**src/rtl/m_mux_scan.sv**
```systemverilog
// Registered N-channel, W-bit multiplexer with a direct select-driven mode and a
// round-robin scan mode stepping through every channel at a programmable rate.
module m_mux_scan #(
  parameter int unsigned WIDTH    = 8,
  parameter int unsigned CHANNELS = 4,
  parameter int unsigned SCAN_DIV = 1,
  localparam int unsigned SELW    = (CHANNELS > 1) ? $clog2(CHANNELS) : 1
) (
  input  logic                      CLK,
  input  logic                      RESET,
  input  logic [CHANNELS*WIDTH-1:0] D,
  input  logic [SELW-1:0]           SEL,
  input  logic                      MODE,
  input  logic                      EN,
  input  logic                      HOLD,
  output logic [WIDTH-1:0]          Q,
  output logic [SELW-1:0]           QCH,
  output logic                      QV,
  output logic                      WRAP
);

  localparam int unsigned DivW     = 16;
  localparam logic [DivW-1:0] DivLast = DivW'(SCAN_DIV - 1);
  localparam logic [SELW-1:0] PtrLast = SELW'(CHANNELS - 1);

  typedef enum logic [1:0] {
    StDirect,
    StScanStart,
    StScan
  } state_e;

  state_e          state_q;
  logic [SELW-1:0] ptr_q;
  logic [DivW-1:0] div_q;

  logic [SELW-1:0]  ptr_eff;
  logic [DivW-1:0]  div_eff;
  logic [WIDTH-1:0] sel_data;
  logic [WIDTH-1:0] ptr_data;

  // Out-of-range indices (non-power-of-2 CHANNELS) fall through to zero.
  function automatic logic [WIDTH-1:0] pick(input logic [SELW-1:0] idx);
    logic [WIDTH-1:0] r;
    r = '0;
    for (int unsigned k = 0; k < CHANNELS; k++) begin
      if (idx == SELW'(k)) r = D[k*WIDTH +: WIDTH];
    end
    return r;
  endfunction

  // SCAN_START behaves as a scan cycle seen from a freshly cleared ptr/div.
  always_comb begin
    ptr_eff  = (state_q == StScanStart) ? '0 : ptr_q;
    div_eff  = (state_q == StScanStart) ? '0 : div_q;
    sel_data = pick(SEL);
    ptr_data = pick(ptr_eff);
  end

  always_ff @(posedge CLK or posedge RESET) begin
    if (RESET) begin
      state_q <= StDirect;
      ptr_q   <= '0;
      div_q   <= '0;
      Q       <= '0;
      QCH     <= '0;
      QV      <= 1'b0;
      WRAP    <= 1'b0;
    end else if (HOLD) begin
      QV   <= 1'b0;
      WRAP <= 1'b0;
    end else begin
      QV   <= 1'b0;
      WRAP <= 1'b0;
      unique case (state_q)
        StDirect: begin
          if (MODE) begin
            state_q <= StScanStart;
          end else if (EN) begin
            Q   <= sel_data;
            QCH <= SEL;
            QV  <= 1'b1;
          end
        end
        StScanStart, StScan: begin
          if (!MODE) begin
            state_q <= StDirect;
          end else begin
            state_q <= StScan;
            ptr_q   <= ptr_eff;
            div_q   <= div_eff;
            if (EN) begin
              if (div_eff == DivLast) begin
                Q     <= ptr_data;
                QCH   <= ptr_eff;
                QV    <= 1'b1;
                WRAP  <= (ptr_eff == PtrLast);
                div_q <= '0;
                ptr_q <= (ptr_eff == PtrLast) ? '0 : ptr_eff + 1'b1;
              end else begin
                div_q <= div_eff + 1'b1;
              end
            end
          end
        end
        default: state_q <= StDirect;
      endcase
    end
  end

endmodule

```
**config.mk**
```make
export PLATFORM = asap7
export DESIGN_NAME = m_mux_scan
export DESIGN_NICKNAME = d
export VERILOG_FILES = /design/src/rtl/m_mux_scan.sv
export SDC_FILE = /design/constraint.sdc
export NUM_CORES = 1
export LEC_CHECK = 0
export ABC_AREA = 1
export BUFFER_PORTS_ARGS = -buffer_cell BUFx2_ASAP7_75t_R
export CORE_MARGIN = 1.2
export CORE_UTILIZATION = 35
export CORNER = TC
export CTS_CLUSTER_SIZE = 25
export DETAILED_ROUTE_END_ITERATION = 8
export GPL_TIMING_DRIVEN = 1
export PLACE_DENSITY_LB_ADDON = 0.3
export RECOVER_POWER = 100
export SLEW_MARGIN = 20
export SYNTH_ARGS = -nofsm -noshare
export SYNTH_HDL_FRONTEND = slang
export SYNTH_SLANG_ARGS = --single-unit
```
**constraint.sdc**
```tcl
# times in ps, capacitances in fF
create_clock -name CLK -period 240 [get_ports CLK]
set_input_delay 48 -clock CLK [delete_from_list [all_inputs] [get_ports CLK]]
set_output_delay 48 -clock CLK [all_outputs]
set_load 1 [all_outputs]
```
-- Word level (Yosys, flattened, before mapping)
Index checks and enable logic that the tools add are counted.
- $add $sub $neg: 2
- bitwise gates (word level): 1
- eq/ne operators: 14
- reductions and logical operators: 9
- multiplexer cells: 42
- operators with widths (cell ; count):
    $mux 8 ; 13
    $mux 16 ; 3
    $mux 2 ; 11
    $add 16x1->16 const B ; 1
    $logic_not 16->1 ; 1
    $pmux 8 s2 ; 1
    $ne 2x2->1 const B ; 6
    $mux 1 ; 11
    $eq 2x2->1 const B ; 5
    $pmux 2 s2 ; 2
    $reduce_and 7->1 ; 1
    $eq 2x1->1 const B ; 3
    $logic_not 2->1 ; 3
    $reduce_and 3->1 ; 1
    $add 2x1->2 const B ; 1
    $pmux 1 s2 ; 1
    $reduce_and 2->1 ; 1
    $reduce_bool 2->1 ; 1
    $reduce_or 2->1 ; 1
    $not 1->1 ; 1
- flip-flop bits (word level): 32
- logic and storage cells: 75
- bits of input ports: 39

-- Logic depth before layout (Yosys ltp)
Gate-level depths: netlist (run 1).
- depth in word-level cells: 11
- gate-level depth with buffers: 10

-- Worst setup path after synthesis (run 1)
Ideal clock, no wire load.
- kind: register to register
- start point: register state_q[1]
- end point: register div_q[2]
- data required time: 221.1 ps
- setup slack: -29.9 ps
- cell stages (with the launch flop): 7
- arrival time: 251.1 ps
- cells stage by stage: DFFASRHQNx1 -> INVx4 -> NAND2x1 -> AO21x2 -> BUFx12f -> OR3x1 -> XOR2x2
- cells in the longest elaborated chain, start to end: 5
- elaborated cells between the ends (all ways): 9
- those cells by class: 1 x add/sub; 2 x eq/ne; 3 x mux; 3 x reduce/logical
- ends and longest elaborated chain (item ; RTL line ; RTL):
    start: declaration ; 32 ; state_e state_q;
    start signal: assignment ; 61 ; state_q <= StDirect;
    start signal: assignment ; 77 ; state_q <= StScanStart;
    start signal: assignment ; 86 ; state_q <= StDirect;
    $eq 2x1->1 ; 54, 74 ;
    $mux 16 ; 54 ; div_eff = (state_q == StScanStart) ? '0 : div_q;
    $add 16x1->16 / $logic_not 16->1 (equally long branches) ; 100, 92 ;
    $mux 16 ; 92 ; if (div_eff == DivLast) begin
    $mux 16 ; 91 ; if (EN) begin
    end signal: assignment ; 90 ; div_q <= div_eff;
    end signal: assignment ; 100 ; div_q <= div_eff + 1'b1;
    end: declaration ; 34 ; logic [DivW-1:0] div_q;
Parallel ways exist; a longest one is shown, timed or not.
A chain may end at the register's enable or synchronous reset.

-- Worst setup path after layout (run 1)
- start point: register state_q[0]
- end point: register div_q[6]
The elaborated chain is that of the path after synthesis.

==> impl_metrics.json, run 1 <==
{
  "grtUsagem2_pct": 15.63,
  "fin_skew_ps": 4.471,
  "portBuffers": 50,
  "grt.busiest_layer": "M2",
  "hold_buffers": 0,
  "synth_area_leaders": "DFFASRHQNx1, NAND2x1, OAI21x1",
  "first_iter_violations": 57,
  "vias": 3475,
  "min-delay-path-class": "primary input to asynchronous set/reset pin",
  "syn_area_sq_um": 43.77,
  "hpwl_um": 808.8,
  "dp_cells": 563,
  "fin_nets": 542,
  "reg2reg_depth": 9,
  "p_leak_nw": 49.11,
  "seq_area_sq_um": 12.13,
  "synth_warnings": 1,
  "violations": "negative setup slack",
  "syn2layout_area_growth_pct": 35.31,
  "route.m3.wl_um": 476,
  "maxSlewViolCount": 0,
  "rsz0062_at_grt": "yes",
  "ir_drop_mv": 8.165,
  "drtPass1Iterations": 4,
  "place_area_sq_um": 55.83,
  "cts_tree": "built",
  "synth.most_common_cell": "NAND2x1",
  "core_area_sq_um": 120.1,
  "yosys-top-cells-count": "NAND2x1, INVx1, OAI21x1",
  "multi_input_area_sq_um": 28.08,
  "required_ps": 277,
  "slew_headroom_pct": 63.55,
  "dieArea_sq_um": 184.5,
  "timing.final.crit_period_ps": 261.8,
  "slowest_delay_ps": 61,
  "m2Wirelength_um": 390,
  "n_antenna_cell": 0,
  "clock-sinks": 32,
  "stdcell_area_sq_um": 59.22,
  "period_share_pct": 109.1,
  "grt_pass1_vias": 3409,
  "grtUsageTotal_pct": 6.661,
  "dp_worst_setup_slack_ps": -21.46,
  "status": "complete, but fails checks",
  "regToRegSetupSlack_ps": -22,
  "startpoint_type": "register",
  "drt-wirelength-per-cell_um": 1.697,
  "r2r-end": "div_q[6]$_DFFE_PP0P_",
  "cellPowerDensity_nw_per_um2": 14910,
  "crit_path_top_delay_cell": "DFFASRHQNx1",
  "syn-instance-count": 349,
  "cts_buffers": 5,
  "crit_chain": "BUFx6f > INVx8 > BUFx6f > AOI21x1 > NAND2x1 > NOR2x1 > BUFx3 > NAND2x1 > XOR2x2",
  "ios": 51,
  "clock-root-buffer": "BUFx4",
  "async_flop_share_pct": 100.0,
  "clock_latency_ps": 56,
  "drc": 0,
  "cts.clk_slew.worst_paths_ps": 23,
  "timing.fmax_mhz": 3820,
  "drive_above_1_share_pct": 37.30,
  "hold_viol": 0,
  "postRouteWirelength_um": 991,
  "die_x_um": 13.58,
  "grt_max_degree": 26,
  "fillerInstances": 665,
  "fin_cells": 584,
  "worstPathMaxFanout": 8,
  "synth_ff_type": "DFFASRHQNx1",
  "setup_ws_ps": -21.77,
  "setup-tns-final_ps": -437.0,
  "postLayoutCoreUtil_pct": 49.30,
  "rows": 40,
  "setup_viol": 30,
  "finalPower_uw": 882.7,
  "place.gp.congestion": 0.5844,
  "cp.arrival_ps": 299,
  "die_height_um": 13.58,
  "drt.antenna.violating_nets": 0,
  "endpoint_kind": "register",
  "ys_ff_latch": 32,
  "grt_pass1_wl_um": 1565,
  "clk_path_buf_depth": 2,
  "reg2reg_from": "state_q[0]$_DFFE_PP0P_",
  "path_class": "register to register",
  "synth_top_area_cell": "DFFASRHQNx1",
  "ys_seq_area_share_pct": 27.71,
  "avgViaCountPerCell": 5.950,
  "start_util_pct": 36.43,
  "yosysUniqueCellTypes": 40,
  "hold_slack_ps": 1.736,
  "use_m3_pct": 13.21,
  "cts_htree_levels": 2,
  "tightest_slew_ps": 116.7,
  "maxCapViolations": 0,
  "overflow": 0,
  "avgSynthCellArea_sq_um": 0.1254,
  "m4_length_um": 72,
  "m4_usage_pct": 1.552,
  "netlist.area_leader.share_pct": 27.71
}
## metal layers
metal | up-vias | part of all wire, %
M7 | - | 0
M6 | 0 | 0
M5 | 0 | 5.3
M4 | 39 | 7.3
M3 | 161 | 48
M2 | 1889 | 39
M1 | 1386 | -
## what timing repair did
action / in CTS / in global routing
endpoints found under the setup margin: 30 / 31
setup buffers: 9 / 3
endpoints found under the hold margin: 0 / 0
gates cloned: 0 / 1
gates resized for setup: 22 / 1
pin swaps: 20 / 13
## worst max-delay path: cells and delay by family (launching register included)
kind / cells / cell delay (ps)
DFF: 1 / 61
buffers and inverters: 4 / 75
and+or+nand+nor: 3 / 55
AOI/OAI and AO/OA: 1 / 18
xor gates and xnor gates: 1 / 32
## worst max-delay path by stage
stage                           startpoint              endpoint  slack [ps]  cells after the start
floorplan           state_q[1]$_DFFE_PP0P_  div_q[2]$_DFFE_PP0P_         -30                      6
global placement    state_q[1]$_DFFE_PP0P_  div_q[2]$_DFFE_PP0P_         -19                      6
detailed placement  state_q[1]$_DFFE_PP0P_  div_q[2]$_DFFE_PP0P_         -21                      6
CTS                 state_q[1]$_DFFE_PP0P_  div_q[6]$_DFFE_PP0P_         -20                      7
global route        state_q[1]$_DFFE_PP0P_  div_q[6]$_DFFE_PP0P_         -28                      7
finish              state_q[0]$_DFFE_PP0P_  div_q[6]$_DFFE_PP0P_         -22                      9
## cell usage in the layout, fill, tap and decap left out, types with 2 or more instances in the layout
cell	netlist	routed
NOR3x1	5	5
NAND2x1	60	52
AND3x4	0	2
OA22x2	6	6
AOI22x1	8	8
NOR2x1	31	31
BUFx4	0	5
AO21x1	16	16
OR3x1	3	3
INVx2	1	2
BUFx6f	2	18
NAND2x2	3	11
AND3x1	8	8
OA21x2	4	4
AND2x4	2	2
BUFx3	1	54
AOI21x1	17	17
INVx1	56	55
BUFx2	2	51
DFFASRHQNx1	32	32
TIEHIx1	1	32
AND2x2	10	9
XOR2x2	4	4
NAND3x1	15	15
NOR2x2	6	7
OAI21x1	34	34
XOR2x1	4	4
BUFx10	0	2
## flip-flops by register name, indices dropped and copies added, names as in the netlist
| signal | count |
|---|---|
| QCH | 2 |
| WRAP | 1 |
| ptr_q | 2 |
| QV | 1 |
| Q | 8 |
| div_q | 16 |
| state_q | 2 |
## final cells by class
cell class / count / area share [%]
Clock buffer: 8 / 1.846
Tie cell: 32 / 2.363
Inverter: 62 / 5.268
Multi-Input combinational cell: 247 / 47.42
Sequential cell: 32 / 20.48
Timing Repair Buffer: 123 / 18.69
Tap cell: 80 / 3.939
## where the power goes
group	switching, mW	internal (mW)	leakage (nW)
Sequential	0.0221	0.176	4.93
Combinational	0.296	0.244	42.7
Clock	0.0578	0.0862	1.45
## logic make-up after synthesis
family | count (synthesis) | synth area share, %
flops | 32 | 27.71
simple gates | 148 | 34.94
buf+inv | 70 | 10.09
compound gates | 89 | 23.72
other cells | 1 | 0.09993
xor+xnor | 9 | 3.431
No activity file was read; power rests on OpenSTA's default activity.
==> run 2, diff against run 1 <==
--- a/config.mk
+++ b/config.mk
@@ -5,7 +5,6 @@
 export SDC_FILE = /design/constraint.sdc
 export NUM_CORES = 1
 export LEC_CHECK = 0
-export ABC_AREA = 1
 export BUFFER_PORTS_ARGS = -buffer_cell BUFx2_ASAP7_75t_R
 export CORE_MARGIN = 1.2
 export CORE_UTILIZATION = 35
==> run 2 against run 1 <==
Compared with the run above: the flow still finishes with violations (negative setup slack); critical endpoint is now Q[5]$_DFFE_PP0P_; final cell count fell by 9.6%; sequential power up 14%; sequential share of layout area increased by 2.4 points; highest routed layer unchanged; non-clock buffer count is 3 higher; routed wire length is 5.1% lower; worst setup slack worse by 17 ps; critical path type unchanged; total power decreased by 7.9%; clock power down 31%; first-iteration DRC count increased by 79%.
==> impl_metrics.json, run 2 <==
{
  "grt_max_degree": 22,
  "grt_pass1_vias": 3166,
  "vias": 3427,
  "violations": "negative setup slack",
  "syn2layout_area_growth_pct": 37.61,
  "syn-instance-count": 305,
  "postRouteWirelength_um": 940,
  "reg.largest.list": "div_q: 16 flops, Q: 8 flops",
  "cellPowerDensity_nw_per_um2": 15340,
  "ys_ff_latch": 32,
  "fin_skew_ps": 4.805,
  "grt_pass1_wl_um": 1445,
  "min-delay-path-class": "primary input to asynchronous set/reset pin",
  "clock_latency_ps": 52,
  "syn_area_sq_um": 38.49,
  "first_iter_violations": 102,
  "path_buf_inv": 5,
  "synth_top_area_cell": "DFFASRHQNx1",
  "p_leak_nw": 45.04,
  "hold_slack_ps": 13.55,
  "cts_htree_levels": 2,
  "ys_seq_area_share_pct": 31.52,
  "fillerInstances": 601,
  "yosys-top-cells-count": "INVx1, AO21x1, DFFASRHQNx1",
  "cp.arrival_ps": 313,
  "worst_path_most_repeated_cell": "BUFx6f",
  "avgViaCountPerCell": 6.491,
  "synth_compound_area_share_pct": 27.16,
  "place.gp.congestion": 0.5784,
  "die_x_um": 12.89,
  "setup-tns-final_ps": -727.5,
  "most-common-layout-cells": "BUFx3, BUFx2, INVx1, AO21x1",
  "netlist.area_leader.share_pct": 31.52,
  "dieArea_sq_um": 166.0,
  "status": "complete, but fails checks",
  "largest_reg_flops": 16,
  "clk_path_buf_depth": 2,
  "fin_cells": 528,
  "grtUsageTotal_pct": 6.661,
  "portBuffers": 50,
  "slowest_delay_ps": 80,
  "hpwl_um": 744.7,
  "m2Wirelength_um": 374,
  "synth.most_common_cell": "INVx1",
  "rows": 38,
  "seq_area_sq_um": 12.13,
  "setup_viol": 29,
  "synth_fa_ha_area_share_pct": 0,
  "setup_ws_ps": -38.44,
  "synth-simple-area-share_pct": 26.55,
  "synth_comb_area_leader": "compound AO/OA/AOI/OAI gates",
  "yosysUniqueCellTypes": 40,
  "startpoint_type": "register",
  "required_ps": 275,
  "drc": 0,
  "cts.clk_slew.worst_paths_ps": 31,
  "drt.antenna.violating_nets": 0,
  "n_antenna_cell": 0,
  "synth_ff_type": "DFFASRHQNx1",
  "overflow": 0,
  "core_area_sq_um": 106.9,
  "clock-sinks": 32,
  "clock-root-buffer": "BUFx2",
  "cts_tree": "built",
  "slew_headroom_pct": 69.30,
  "top_register": "div_q",
  "maxSlewViolCount": 0,
  "worstPathMaxFanout": 8,
  "tightest_slew_ps": 98.25,
  "start_util_pct": 36.00,
  "synth_area_leaders": "DFFASRHQNx1, AO21x1, AND2x2",
  "dp_cells": 508,
  "crit_family": "buffers and inverters",
  "cts_buffers": 5,
  "m4_length_um": 82,
  "route.m3.wl_um": 441,
  "drive_above_1_share_pct": 49.78,
  "synth_warnings": 1,
  "layout_commonest_cell": "BUFx3",
  "crit_chain": "INVx2 > BUFx4f > BUFx6f > AO221x2 > BUFx6f > BUFx6f > AOI21x1 > AO31x2",
  "rsz0062_at_grt": "yes",
  "period_share_pct": 116.0,
  "timing.fmax_mhz": 3591,
  "synth_xor_xnor_area_share_pct": 6.856,
  "ir_drop_mv": 4.635,
  "ios": 51,
  "avgSynthCellArea_sq_um": 0.1262,
  "hold_viol": 0,
  "die_height_um": 12.89,
  "drt-wirelength-per-cell_um": 1.780,
  "drtPass1Iterations": 4,
  "timing.final.crit_period_ps": 278.4,
  "fin_nets": 491,
  "maxCapViolations": 0,
  "crit_path_top_delay_cell": "DFFASRHQNx1",
  "async_flop_share_pct": 100.0,
  "finalPower_uw": 812.7,
  "path_class": "register to register",
  "multi_input_area_sq_um": 23.91,
  "endpoint_kind": "register"
}
==> run 2: changes by cell type in the layout (fill, tap and decap cells not counted), sizes merged, moves of 12 or more <==
cell / previous run / this run
AND2: 12 / 27
AO21: 17 / 34
AOI21: 17 / 5
INV: 62 / 37
NAND2: 63 / 13
NAND3: 16 / 1
NOR2: 38 / 11
OA211: 0 / 16
OAI21: 34 / 2
XNOR2: 1 / 13
==> run 2: path summary, 6_finish.rpt <==
path | depth (start not counted) | slack [ps] | endpoint | start
setup reg to reg | 8 | -38 | Q[5]$_DFFE_PP0P_ | state_q[0]$_DFFE_PP0P_
hold / removal | 2 | 14 | QCH[1]$_DFFE_PP0P_ | RESET
min in group CLK | 3 | 30 | state_q[0]$_DFFE_PP0P_ | HOLD
hold reg to reg | 1 | 56 | QCH[0]$_DFFE_PP0P_ | QCH[0]$_DFFE_PP0P_
max in group asynchronous | 3 | 127 | div_q[7]$_DFFE_PP0P_ | RESET
setup / recovery | 8 | -38 | Q[5]$_DFFE_PP0P_ | state_q[0]$_DFFE_PP0P_
==> run 2: worst reg2reg max path, stage delays in order, from the launching register on <==
cell and delay, ps:
DFFASRHQNx1 80, INVx2 15, BUFx4f 23, BUFx6f 18
AO221x2 43, BUFx6f 26, BUFx6f 19, AOI21x1 12
AO31x2 26
==> run 2: layer usage <==
metal  share of wire (%)  up-vias  GRT usage (%)
M6                     0        0              0
M3                    47      210          13.33
M4                   8.7       42          1.589
M5                   4.4        0          2.009
M1                     -     1335              -
M7                     0        -              0
M2                    40     1840          15.45
==> run 2: logic make-up (layout without fill, tap and decap cells) <==
family	Yosys count	count (layout)
XOR/XNOR	16	16
AND/OR/NAND/NOR	108	108
buffers and inverters	54	170
other	1	32
flip-flops	32	32
AO/OA/AOI/OAI	94	94
==> run 2: final cells by class <==
class	count	share of cell area [%]
flip-flops and latches	32	22.90
multi-input cells	218	45.14
tie cells	32	2.642
clock buffers	7	1.349
inverters	37	3.138
repair buffers	126	20.64
well taps	76	4.184
==> run 2: where the power goes <==
group          total (mW)  switching [mW]  internal, mW
clock network       0.100          0.0513        0.0489
logic               0.488           0.213         0.275
registers           0.225          0.0297         0.195
==> run 2: repair_timing <==
action | in CTS | in global routing
endpoints found under the hold margin | 0 | 0
setup endpoints to repair | 29 | 29
hold buffers | 0 | 0
pin swaps | 5 | 17
resized for setup | 6 | 10
setup buffers | 4 | 7
cloned | 0 | 2
==> run 2: stage by stage <==
| stage | instance area [sq um] | setup slack (ps) | utilization, % |
|---|---|---|---|
| floorplan | 40.11 | -48.96 | - |
| finish | 52.97 | -38.44 | 49.54 |
| global placement | 50.45 | -42.00 | 47.18 |
| CTS | 51.93 | -36.66 | 48.57 |
| detailed placement | 50.45 | -46.27 | 47.18 |
| global route | 52.97 | -44.59 | 49.54 |
==> run 3, diff against run 2 <==
--- a/config.mk
+++ b/config.mk
@@ -14,6 +14,7 @@
 export GPL_TIMING_DRIVEN = 1
 export PLACE_DENSITY_LB_ADDON = 0.3
 export RECOVER_POWER = 100
+export REMOVE_ABC_BUFFERS = 1
 export SLEW_MARGIN = 20
 export SYNTH_ARGS = -nofsm -noshare
 export SYNTH_HDL_FRONTEND = slang
==> run 3 against run 2 <==
Compared with the run above: the flow still finishes with violations (negative setup slack); clock power up 7%; sequential power is essentially flat; critical path depth unchanged; combinational power about the same; final cell count up 1.3%; highest routed layer unchanged; hold slack better by 15 ps; worst setup slack improved by 4.6 ps.
==> impl_metrics.json, run 3 (synthesized netlist as in run 2, its figures left out) <==
{
  "fin_skew_ps": 6.454,
  "reg2reg_depth": 8,
  "required_ps": 276,
  "die_height_um": 12.89,
  "cellPowerDensity_nw_per_um2": 15460,
  "finalPower_uw": 821.7,
  "core_area_sq_um": 106.9,
  "crit_family": "buffers and inverters",
  "endpoint_kind": "register",
  "die_x_um": 12.89,
  "pwr-share-clk_pct": 13.0,
  "m4_length_um": 74,
  "setup_ws_ps": -33.84,
  "layout_commonest_cell": "BUFx3",
  "hpwl_um": 758.4,
  "m2Wirelength_um": 403,
  "drive_above_1_share_pct": 50.76,
  "share_comb_of_total_power_pct": 59.7,
  "start_util_pct": 36.00,
  "vias": 3478,
  "intPower_uw": 521.8,
  "netSwitchingPower_uw": 299.8,
  "r2r-end": "ptr_q[0]$_DFFE_PP0P_",
  "dieArea_sq_um": 166.0,
  "ios": 51,
  "drt-wirelength-per-cell_um": 1.793,
  "reg2reg_from": "state_q[1]$_DFFE_PP0P_",
  "maxSlewViolCount": 0,
  "reg.largest.list": "div_q: 16 flops, Q: 8 flops",
  "worst_path_most_repeated_cell": "BUFx3",
  "setup_viol": 29,
  "drt.antenna.violating_nets": 0,
  "setup-tns-final_ps": -655.7,
  "hold_viol": 0,
  "path_class": "register to register",
  "n_antenna_cell": 0,
  "p_seq_share_pct": 27.2,
  "route.m3.wl_um": 448,
  "drc": 0,
  "overflow": 0,
  "fin_nets": 497,
  "most-common-layout-cells": "BUFx3, BUFx2, INVx1, AO21x1",
  "violations": "negative setup slack",
  "timing.fmax_mhz": 3652,
  "maxCapViolations": 0,
  "rsz0062_at_grt": "yes",
  "slew_headroom_pct": 56.63,
  "clock_latency_ps": 53,
  "worstPathMaxFanout": 5,
  "portBuffers": 50,
  "largest_reg_flops": 16,
  "avgViaCountPerCell": 6.501,
  "cts_htree_levels": 2,
  "first_iter_violations": 70,
  "place.gp.congestion": 0.5689,
  "tightest_slew_ps": 138.8,
  "clock-sinks": 32,
  "cp.arrival_ps": 310,
  "cts.clk_slew.worst_paths_ps": 34,
  "clock-root-buffer": "BUFx2",
  "fillerInstances": 575,
  "hold_buffers": 0,
  "postRouteWirelength_um": 959,
  "top_register": "div_q",
  "slowest_delay_ps": 65,
  "regToRegSetupSlack_ps": -34,
  "grt_max_degree": 33,
  "syn2layout_area_growth_pct": 38.11,
  "grt_pass1_vias": 3215,
  "hold_depth": 3,
  "path_depth": 8,
  "cts_buffers": 5,
  "swShare_pct": 36.49,
  "path_buf_inv": 4,
  "cts_tree": "built",
  "clk_path_buf_depth": 2,
  "crit_chain": "BUFx3 > XOR2x1 > AND3x2 > BUFx3 > BUFx6f > AND3x1 > BUFx3 > XNOR2x2",
  "status": "complete, but fails checks",
  "min-delay-path-class": "primary input to register",
  "grtUsageTotal_pct": 7.029,
  "timing.final.crit_period_ps": 273.8,
  "critical_path.endpoint": "ptr_q[0]$_DFFE_PP0P_",
  "grt_pass1_wl_um": 1538,
  "period_share_pct": 114.1,
  "drtPass1Iterations": 3,
  "startpoint_type": "register",
  "cp-startpoint": "state_q[1]$_DFFE_PP0P_",
  "ir_drop_mv": 5.695,
  "rows": 38,
  "p_leak_nw": 45.48,
  "crit_path_top_delay_cell": "DFFASRHQNx1"
}
## run 3: area by class of cell
class / instances / area (sq um) / area share (%)
Clock buffer: 7 / 0.7144 / 1.344
Clock inverter: 1 / 0.07290 / 0.1371
Inverter: 37 / 1.662 / 3.127
Multi-Input combinational cell: 218 / 23.63 / 44.46
Sequential cell: 32 / 12.13 / 22.82
Tap cell: 76 / 2.216 / 4.169
Tie cell: 32 / 1.400 / 2.633
Timing Repair Buffer: 132 / 11.33 / 21.31
## run 3: how the worst min path moves through the flow
stage / startpoint / endpoint / slack [ps]
after floorplan: HOLD / state_q[0]$_DFFE_PP0P_ / 55
after global placement: QCH[0]$_DFFE_PP0P_ / QCH[0]$_DFFE_PP0P_ / 59
after detailed placement: QCH[0]$_DFFE_PP0P_ / QCH[0]$_DFFE_PP0P_ / 60
after CTS: RESET / WRAP$_DFF_PP0_ / 25
after global routing: HOLD / state_q[0]$_DFFE_PP0P_ / 25
final: HOLD / state_q[1]$_DFFE_PP0P_ / 28
## run 3: power groups by stage
stage	combinational [mW]	clock, mW	sequential [mW]
global placement	0.470	0	0.229
detailed placement	0.474	0	0.229
CTS	0.484	0.108	0.224
global route	0.513	0.114	0.227
floorplan	0.271	0	0.244
finish	0.491	0.107	0.224
## run 3: worst min-delay path: cells and delay by family
kind	cells	cell delay, ps
compound gates	1	19
buf+inv	2	34
## run 3: through the flow
step / cells / worst slack (ps) / utilization, % / instance area [sq um] / hold WS [ps]
global placement: 518 / -30.66 / 47.89 / 51.21 / 58.59
floorplan: 319 / -101.4 / - / 38.49 / 55.14
CTS: 532 / -31.49 / 49.35 / 52.77 / 25.41
detailed placement: 518 / -35.03 / 47.89 / 51.21 / 59.81
finish: 535 / -33.84 / 49.71 / 53.16 / 28.42
global route: 535 / -41.08 / 49.71 / 53.16 / 25.36
## run 3: routing by layer
layer	global-route usage, %	vias up	part of all wire, %
M1	-	1346	-
M2	17.26	1908	42
M3	13.44	183	47
M4	1.854	41	7.7
M5	1.711	0	3.3
M6	0	0	0
M7	0	-	0
## run 3: timing repair
action                                  in CTS  in global routing
gates resized for setup                      5                  5
cloned                                       2                  0
pin swaps                                   30                 13
endpoints found under the setup margin      30                 30
setup buffers                                4                  3
endpoints found under the hold margin        0                  0
